`src/rtl/intr_ctrl_if.sv`:
```
// intr_ctrl_if: CPU-side signal bundle of the interrupt controller.
// master = control unit / datapath side, slave = the controller itself.
//
// Handshake semantics: there is no valid/ready pair on this bundle.
// - irq_ext, timer_tick, reti and ien_we are single-cycle or level events
//   sampled on the rising clock edge.
// - s_intr1/s_intr2/push_req are one-cycle pulses, one pulse per accepted
//   interrupt.
// - Status outputs are registered and change only on a rising clock edge.
interface intr_ctrl_if;
  logic       irq_ext;
  logic       timer_tick;
  logic       reti;
  logic       hold;
  logic       ien_we;
  logic [1:0] ien_wd;
  logic       s_intr1;
  logic       s_intr2;
  logic       push_req;
  logic       in_service;
  logic [1:0] active_src;
  logic [1:0] pending;
  logic [1:0] overrun;
  logic [1:0] state_dbg;

  modport master (
    output irq_ext, timer_tick, reti, hold, ien_we, ien_wd,
    input  s_intr1, s_intr2, push_req, in_service, active_src, pending,
           overrun, state_dbg
  );

  modport slave (
    input  irq_ext, timer_tick, reti, hold, ien_we, ien_wd,
    output s_intr1, s_intr2, push_req, in_service, active_src, pending,
           overrun, state_dbg
  );
endinterface

```
`src/rtl/intr_ctrl.sv`:
```
// intr_ctrl: two-source interrupt controller for the single-cycle CPU.
// src1 = external request (irq_ext, synchronised, rising edge, high priority)
// src2 = timer tick (one-cycle pulse, low priority).
// Sequences entry (one vector pulse), service and return via reti, with a
// short guard window after the final reti during which no entry is taken.
// Optional feature macro: INTR_NEST_EN lets src1 preempt a src2 service
// (nesting depth 2). Without it the depth never exceeds 1.
module intr_ctrl #(
  parameter int SYNC_STAGES = 2,  // 2..4 synchroniser flops on irq_ext
  parameter int RETI_GUARD  = 1   // 0..15 blocked cycles after final reti
) (
  input logic        clk,
  input logic        reset,
  intr_ctrl_if.slave bus
);

  typedef enum logic [1:0] {
    IDLE    = 2'd0,
    ENTER   = 2'd1,
    SERVICE = 2'd2,
    GUARD   = 2'd3
  } state_t;

  state_t                 state, state_nxt;
  logic [SYNC_STAGES-1:0] sync_q;
  logic                   irq_prev;
  logic [1:0]             evt;
  logic [1:0]             pending;
  logic [1:0]             overrun;
  logic [1:0]             ien;
  logic [1:0]             elig;
  logic [1:0]             win;
  logic [1:0]             take;
  logic [1:0]             active, active_nxt;
  logic [1:0]             depth, depth_nxt;
  logic [3:0]             guard_cnt, guard_nxt;

  // Synchronise irq_ext and remember the previous synchronised level
  always_ff @(posedge clk) begin
    if (!reset) begin
      sync_q   <= '0;
      irq_prev <= 1'b0;
    end else begin
      sync_q   <= {sync_q[SYNC_STAGES-2:0], bus.irq_ext};
      irq_prev <= sync_q[SYNC_STAGES-1];
    end
  end

  // src1 event is a rising edge of the synchronised pin; src2 is the raw tick
  assign evt[0] = sync_q[SYNC_STAGES-1] & ~irq_prev;
  assign evt[1] = bus.timer_tick;

  assign elig = pending & ien;
  // src1 always wins a tie
  assign win  = elig[0] ? 2'b01 : 2'b10;

  // Enable mask and sticky overrun flags; an ien write clears overrun
  always_ff @(posedge clk) begin
    if (!reset) begin
      ien     <= 2'b00;
      overrun <= 2'b00;
    end else if (bus.ien_we) begin
      ien     <= bus.ien_wd;
      overrun <= 2'b00;
    end else begin
      overrun <= overrun | (evt & pending);
    end
  end

  // Pending latch: a same-cycle event beats the clear from entry
  always_ff @(posedge clk) begin
    if (!reset) begin
      pending <= 2'b00;
    end else begin
      pending <= (pending & ~take) | evt;
    end
  end

  // FSM next-state, entry selection, depth and guard bookkeeping
  always_comb begin
    state_nxt  = state;
    active_nxt = active;
    depth_nxt  = depth;
    guard_nxt  = guard_cnt;
    take       = 2'b00;
    case (state)
      IDLE: begin
        if ((|elig) && !bus.hold) begin
          state_nxt  = ENTER;
          take       = win;
          active_nxt = win;
        end
      end
      ENTER: begin
        // reti is ignored here; entry always completes in one cycle
        state_nxt = SERVICE;
        depth_nxt = depth + 2'd1;
      end
      SERVICE: begin
        if (bus.reti && (depth == 2'd1)) begin
          active_nxt = 2'b00;
          depth_nxt  = 2'd0;
          if (RETI_GUARD > 0) begin
            state_nxt = GUARD;
            guard_nxt = 4'(RETI_GUARD - 1);
          end else begin
            state_nxt = IDLE;
          end
        end
`ifdef INTR_NEST_EN
        else if (bus.reti && (depth == 2'd2)) begin
          // returning from the nested src1 handler back into src2
          depth_nxt  = 2'd1;
          active_nxt = 2'b10;
        end else if ((active == 2'b10) && (depth == 2'd1) && elig[0] && !bus.hold) begin
          // only src1 may preempt, and only a src2 service at depth 1
          state_nxt  = ENTER;
          take       = 2'b01;
          active_nxt = 2'b01;
        end
`endif
      end
      GUARD: begin
        // eligibility and reti are both ignored while the guard runs
        if (guard_cnt == 4'd0) begin
          state_nxt = IDLE;
        end else begin
          guard_nxt = guard_cnt - 4'd1;
        end
      end
      default: begin
        state_nxt = IDLE;
      end
    endcase
  end

  // FSM state register and its companion bookkeeping registers
  always_ff @(posedge clk) begin
    if (!reset) begin
      state     <= IDLE;
      active    <= 2'b00;
      depth     <= 2'd0;
      guard_cnt <= 4'd0;
    end else begin
      state     <= state_nxt;
      active    <= active_nxt;
      depth     <= depth_nxt;
      guard_cnt <= guard_nxt;
    end
  end

  // Outputs decode registered state only, so the vector pulse is glitch-free
  // and lasts exactly the single ENTER cycle.
  assign bus.s_intr1    = (state == ENTER) && (active == 2'b01);
  assign bus.s_intr2    = (state == ENTER) && (active == 2'b10);
  assign bus.push_req   = bus.s_intr1 | bus.s_intr2;
  assign bus.in_service = (state == ENTER) || (state == SERVICE);
  assign bus.active_src = active;
  assign bus.pending    = pending;
  assign bus.overrun    = overrun;
  assign bus.state_dbg  = state;

endmodule

```
`src/flat_wrapper.sv`:
```
// flat-port wrapper written by rule: the top's interface ports become plain ports
module intr_ctrl_flat 
#(
  parameter int SYNC_STAGES = 2,                                       
  parameter int RETI_GUARD  = 1                                           
)
  (clk, reset, bus_irq_ext, bus_timer_tick, bus_reti, bus_hold, bus_ien_we, bus_ien_wd, bus_s_intr1, bus_s_intr2, bus_push_req, bus_in_service, bus_active_src, bus_pending, bus_overrun, bus_state_dbg);
  intr_ctrl_if bus_i ();
  input logic clk;
  input logic reset;
  input wire logic [$bits(bus_i.irq_ext)-1:0] bus_irq_ext;
  input wire logic [$bits(bus_i.timer_tick)-1:0] bus_timer_tick;
  input wire logic [$bits(bus_i.reti)-1:0] bus_reti;
  input wire logic [$bits(bus_i.hold)-1:0] bus_hold;
  input wire logic [$bits(bus_i.ien_we)-1:0] bus_ien_we;
  input wire logic [$bits(bus_i.ien_wd)-1:0] bus_ien_wd;
  output wire logic [$bits(bus_i.s_intr1)-1:0] bus_s_intr1;
  output wire logic [$bits(bus_i.s_intr2)-1:0] bus_s_intr2;
  output wire logic [$bits(bus_i.push_req)-1:0] bus_push_req;
  output wire logic [$bits(bus_i.in_service)-1:0] bus_in_service;
  output wire logic [$bits(bus_i.active_src)-1:0] bus_active_src;
  output wire logic [$bits(bus_i.pending)-1:0] bus_pending;
  output wire logic [$bits(bus_i.overrun)-1:0] bus_overrun;
  output wire logic [$bits(bus_i.state_dbg)-1:0] bus_state_dbg;
  assign bus_i.irq_ext = bus_irq_ext;
  assign bus_i.timer_tick = bus_timer_tick;
  assign bus_i.reti = bus_reti;
  assign bus_i.hold = bus_hold;
  assign bus_i.ien_we = bus_ien_we;
  assign bus_i.ien_wd = bus_ien_wd;
  assign bus_s_intr1 = bus_i.s_intr1;
  assign bus_s_intr2 = bus_i.s_intr2;
  assign bus_push_req = bus_i.push_req;
  assign bus_in_service = bus_i.in_service;
  assign bus_active_src = bus_i.active_src;
  assign bus_pending = bus_i.pending;
  assign bus_overrun = bus_i.overrun;
  assign bus_state_dbg = bus_i.state_dbg;
  intr_ctrl #(.SYNC_STAGES(SYNC_STAGES), .RETI_GUARD(RETI_GUARD)) u_core (.clk(clk), .reset(reset), .bus(bus_i));
endmodule
```
`config.mk`:
```
export PLATFORM = ihp-sg13g2
export DESIGN_NAME = intr_ctrl_flat
export DESIGN_NICKNAME = d
export VERILOG_FILES = /design/src/rtl/intr_ctrl_if.sv /design/src/rtl/intr_ctrl.sv /design/src/flat_wrapper.sv
export SDC_FILE = /design/constraint.sdc
export NUM_CORES = 1
export LEC_CHECK = 0
export CAP_MARGIN = 15
export CORE_AREA = 22 22 85 88
export DETAILED_ROUTE_END_ITERATION = 12
export DIE_AREA = 0 0 107 110
export DONT_BUFFER_PORTS = 1
export MAX_ROUTING_LAYER = Metal4
export SKIP_LAST_GASP = 1
export SLEW_MARGIN = 20
export SYNTH_ARGS = -nofsm -noshare
export SYNTH_HDL_FRONTEND = slang
export SYNTH_SLANG_ARGS = --single-unit
```
`constraint.sdc`:
```
create_clock -name clk -period 2.5 [get_ports clk]
set_clock_uncertainty 0.1 [all_clocks]
set_input_delay 0.25 -clock clk [delete_from_list [all_inputs] [get_ports clk]]
set_output_delay 0.25 -clock clk [all_outputs]
set_load 0.05 [all_outputs]
```
Word-level counts from Yosys, hierarchy flattened
Cells that the tools add are included.
{"block": "classes", "addsub": 2, "eq_ne": 10, "mux": 14, "bitwise_logic": 10, "reduce_logical": 17}
{"cell": "2-bit 2-to-1 mux", "n": 8}
{"cell": "3-bit AND reduction", "n": 3}
{"cell": "4-bit 2-to-1 mux", "n": 2}
{"cell": "2-bit case mux with 2 select lines", "n": 2}
{"cell": "2-bit case mux with 4 select lines", "n": 1}
{"cell": "4-bit case mux with 2 select lines", "n": 1}
{"cell": "2-bit AND", "n": 3}
{"cell": "2-bit by 1-bit equality test with 1-bit output, second input constant", "n": 3}
{"cell": "2-bit equality test, second input constant", "n": 3}
{"cell": "2-bit by 1-bit inequality test with 1-bit output, second input constant", "n": 3}
{"cell": "2-bit nonzero test", "n": 3}
{"cell": "1-bit logical AND", "n": 4}
{"cell": "4-bit zero test", "n": 1}
{"cell": "2-bit OR", "n": 2}
{"cell": "2-bit OR reduction", "n": 2}
{"cell": "4-bit by 1-bit subtractor with 4-bit output, second input constant", "n": 1}
{"cell": "2-bit by 1-bit adder with 2-bit output, second input constant", "n": 1}
{"cell": "2-bit zero test", "n": 1}
{"cell": "2-bit inequality test, second input constant", "n": 1}
{"cell": "1-bit NOT", "n": 2}
{"cell": "2-bit NOT", "n": 1}
{"cell": "2-bit AND reduction", "n": 1}
{"cell": "1-bit AND", "n": 1}
{"cell": "1-bit zero test", "n": 1}
{"cell": "2 further kinds", "n": 2}
{"block": "word_totals", "reg_bits": 19, "elab_cells": 62}

Longest topological paths before layout
{"block": "depth", "word_depth": 8, "depth_mapped": 5, "ltp_nobuf": 4}

Worst setup path after synthesis
OpenSTA, ideal clock, no wires.
{"block": "synth_timing", "path_kind": "reg-to-output", "start": "register u_core.state[0] (netlist: u_core.bus.state_dbg[0])", "end": "output port bus_push_req", "arrival_time_ps": 936, "setup_slack_ps": 1214, "path_stages_with_launch": 3, "n_path_buf": 0, "path_cell_list": "dfrbpq_1 -> nand2b_1 -> a21oi_1"}
{"block": "synth_between", "elab_chain_cells": 3, "elab_cells_between_ends": 4, "cone_classes": "1 x eq/ne; 1 x bitwise; 2 x reduce/logical"}
{"item": "from (decl)", "line": "intr_ctrl.sv:24", "rtl": "state_t state, state_nxt;"}
{"item": "from (signal assigned)", "line": "intr_ctrl.sv:145", "rtl": "state <= state_nxt;"}
{"item": "2-bit by 1-bit equality test with 1-bit output *", "line": "intr_ctrl.sv:154, intr_ctrl.sv:155"}
{"item": "1-bit logical AND (on tied branches)", "line": "intr_ctrl.sv:154, intr_ctrl.sv:155"}
{"item": "1-bit OR *", "line": "intr_ctrl.sv:156", "rtl": "assign bus.push_req = bus.s_intr1 | bus.s_intr2;"}
{"item": "to (decl)", "line": "flat_wrapper.sv:19", "rtl": "output wire logic [$bits(bus_i.push_req)-1:0] bus_push_req;"}
Every way passes the cells marked *; elsewhere a longest branch is shown, timed or not.

Final worst setup path
Ends and elaborated chain as after synthesis.

==> results summary <==
The run finished with clean final reports. The biggest area contributor in the post-synthesis netlist is dfrbpq_1. The floorplan has 17 rows. The number of pins exceeding their max-slew limit in the final report came out at 0.

The worst register-to-register path ends at u_core.bus.state_dbg[0]. The total leakage power is between 0.1 and 0.15 uW. The clock transition at the register clock pins on the worst setup and hold paths after CTS came out at approximately 50 ps. The most common cell in the synthesized netlist is dfrbpq_1.

The maximum number of pins on one net before global-route repair is 9. The multiplexer fraction of the synthesized cell area came out at 0. For this design, the CTS-stage hold fixing added 0 buffers. The sum of net half-perimeters after detailed placement came out at 2022 um.

In this run, the number of DRC markers left after iteration 0 of detailed routing was 27. In the final design database the tool counted approximately 130 nets. STA puts the critical path data arrival time at 1270 ps. The post-synthesis xor/xnor area fraction is 0.01800. The element type at the critical path start is a flop. The number of gates resized after CTS came out at 0.

The part of the cycle the worst path needs is 0.6468. By area, the combinational part of the netlist is dominated by simple AND/OR/NAND/NOR gates. The cell count after synthesis came out at 94. The die width is around 110 um. The mapped cell area came out at about 1600 um^2.

The number of antenna violations at the first check in global routing came out at 0. The routed layout has between 600 and 700 vias. Static timing analysis puts the maximum clock frequency at approximately 620 MHz.

The first detailed-routing pass took 4 iterations. Dividing the detail-routed wire length by the instance count gives about 22 um. Data on the critical path is required at its endpoint by ~2200 ps. The commonest cells after synthesis are 19 x dfrbpq_1, 14 x a21oi_1, 11 x nor2_1. The max-fanout violation count came out at 0.

In the synthesized netlist the dominant register cell turns out to be dfrbpq_1. For this run, the number of standard cells in the final layout without fillers is ~120. Of the cells placed in the final design, the portion with a size suffix greater than 1 is 0.08547. The launch point of the worst reg-to-reg path is u_core.bus.state_dbg[1]. The number of endpoints failing setup at the final stage is 0. The endpoint kind of the worst setup timing path is an output pin. The CTS sink count came out at 19. The number of maximum-capacitance constraint violations came out at 0.

For this run, the total global-route usage over all layers was measured as 0.04604. The maximum vdd ir drop is between 0.002 and 0.0025 V. The floorplan step defined a core boundary enclosing between 4000 and 5000 um^2. The number of input and output port buffers inserted is 0. For this run, the number of Yosys warnings is 1. The count of H-tree levels built during CTS came out at 2. The synthesized-area fraction occupied by ao, oa, aoi and oai cells is 0.1057. The hold violation total from the final report is 0. The tree is rooted in a buf_2. The basic-gate share of the synthesized area counting and, or, nand and nor cells is 0.2711.

The largest fanout on the critical path is 8. The die boundary height is between 100 and 150 um. In this run the register-to-register setup slack is roughly 1200 ps. The power per cell area is about 310 nW/um^2. The top-level port count is 21. By startpoint and endpoint, the worst setup path is classified as reg -> out. In the routed design, unresolved DRC markers number 0. The fraction of post-synthesis cell area in the top cell type by area is 0.5771.

The later pin in the worst-skew pair is clocked with a latency of 190 ps. In this run the worst setup path terminates at bus_push_req. The headroom to the max-slew limit came out at 0.8153. The post-synthesis area per instance came out at around 17 um^2. The full die area is about 12000 um^2. The depth of the worst register-to-register path came out at 3. Dividing the detail-routed via count by the number of cells gives 5.462. The number of antenna diodes in the final layout is 0. The signal on the critical path passes through nand2b_1 -> a21oi_1. The number of setup buffers added after CTS is 0. The starting density of the core came out at 0.3992. The class of the most critical hold timing path is in -> reg.

After synthesis the netlist holds a flip-flop and latch count of 19. The TritonCTS buffer count is 5. The total overflow left after global routing is 0. The sum of negative setup slack came out at 0 ps.

The time the worst path needs with I/O delays and setup is 1617 ps. The count of cell types in the netlist is 24. Sorting the synthesized cells by area gives the leading types as dfrbpq_1 58%, a21oi_1 7.9%, nand2b_1 5.6%.

For the pin with the worst max-slew slack, the measured transition is about 460 ps. The most critical setup path has its startpoint at u_core.bus.state_dbg[0]. The via count of the first global-routing pass is approximately 650.

Setup repair after global routing left no endpoint under its margin. The routability congestion estimate is 0.5976. Fill cells in the final layout number 247. The number of placed cells counting well taps is about 110. The largest single stage delay on the critical path is approximately 430 ps. TritonCTS built the clock tree.

The total wire length is approximately 2600 um. The count of antenna-violating nets left after detailed routing is 0. For this run, the register share of the synthesized area comes to 0.5771. The deepest clock path buffer count is 2. The total number of tap cells came out at 0. The wire length of the first global-routing pass is 4068 um.

From synthesis to final layout, the design area changed by 10.35%. Among all stages on the critical path, the largest delay is contributed by dfrbpq_1.
[state kept, by name, indices dropped and copies added (netlist names)]
name and flops:
u_core.guard_cnt 4, u_core.depth 2, u_core.sync_q 2, u_core.bus.state_dbg 2, u_core.ien 2, u_core.irq_prev 1, u_core.bus.active_src 2, u_core.bus.overrun 2
u_core.bus.pending 2
[layout make-up]
cell class / instances / area [um^2] / share of cell area
flip-flops and latches: 19 / 930.8 / 0.5229
clock buffers: 5 / 45.36 / 0.02548
repair buffers: 1 / 7.258 / 0.004077
tie cells: 19 / 137.9 / 0.07747
multi-input cells: 69 / 636.9 / 0.3578
clock inverters: 1 / 5.443 / 0.003058
inverters: 3 / 16.33 / 0.009174
[layout by cell type (no fill, tap or decap), drive strengths merged]
cell | synthesis | final
o21ai | 2 | 2
tiehi | 1 | 19
nor2b | 3 | 3
nand3b | 1 | 1
nand2 | 8 | 8
xor2 | 2 | 2
inv | 3 | 4
or2 | 2 | 2
buf | 2 | 6
nand4 | 1 | 1
nand3 | 7 | 7
and2 | 3 | 3
nor2 | 11 | 11
a21oi | 15 | 15
a22oi | 1 | 1
nand2b | 10 | 10
and4 | 1 | 1
nor3 | 1 | 1
nor4 | 1 | 1
dfrbpq | 19 | 19
[report_power, final]
| part | total, uW | switching, uW | internal (uW) |
|---|---|---|---|
| registers | 427 | 10.1 | 417 |
| logic | 15.1 | 9.72 | 5.37 |
| clock network | 103 | 62.4 | 40.9 |
[cells by family (layout without fill, tap and decap cells)]
logic type | after synthesis | count (layout)
simple gates | 49 | 49
buf+inv | 5 | 10
other cells | 1 | 19
flops | 19 | 19
xor+xnor | 2 | 2
compound gates | 18 | 18
[per-layer routing]
metal | wire length (um) | up-vias | track usage
Metal3 | 1178 | 6 | 0.05287
Metal5 | 0 | - | -
Metal2 | 1346 | 277 | 0.08333
Metal1 | - | 356 | -
Metal4 | 28 | 0 | 0
[how the worst min path moves through the flow]
| stage | endpoint | slack, ps | depth (start not counted) | from |
|---|---|---|---|---|
| floorplan | u_core.sync_q[1] | 150 | 1 | u_core.sync_q[0] |
| global placement | u_core.sync_q[1] | 160 | 1 | u_core.sync_q[0] |
| detailed placement | u_core.irq_prev | 170 | 1 | u_core.sync_q[1] |
| CTS | u_core.sync_q[0] | 40 | 1 | reset |
| global route | u_core.sync_q[0] | 20 | 1 | reset |
| finish | u_core.sync_q[0] | 40 | 1 | reset |
[critical path, delay by kind of cell (launching register included)]
kind	cells	cell delay, ps
AO/OA/AOI/OAI	1	420
flip-flops	1	430
AND/OR/NAND/NOR	1	230
[per-stage QoR]
| step | hold slack [ps] | area [um^2] | utilization | total power (uW) | worst slack [ps] |
|---|---|---|---|---|---|
| 6_report | 41.51 | 1780 | 0.4405 | 545.3 | 883.1 |
| 5_1_grt | 18.49 | 1780 | 0.4405 | 562.2 | 792.6 |
| 4_1_cts | 36.33 | 1780 | 0.4405 | 549.4 | 864.1 |
| 3_5_place_dp | 167.8 | 1729 | 0.4279 | 448.7 | 1089 |
| 3_3_place_gp | 157.4 | 1729 | 0.4279 | 448.0 | 1132 |
| 2_1_floorplan | 148.6 | 1744 | - | 444.7 | 1214 |
(Power assumes the default switching activity.)
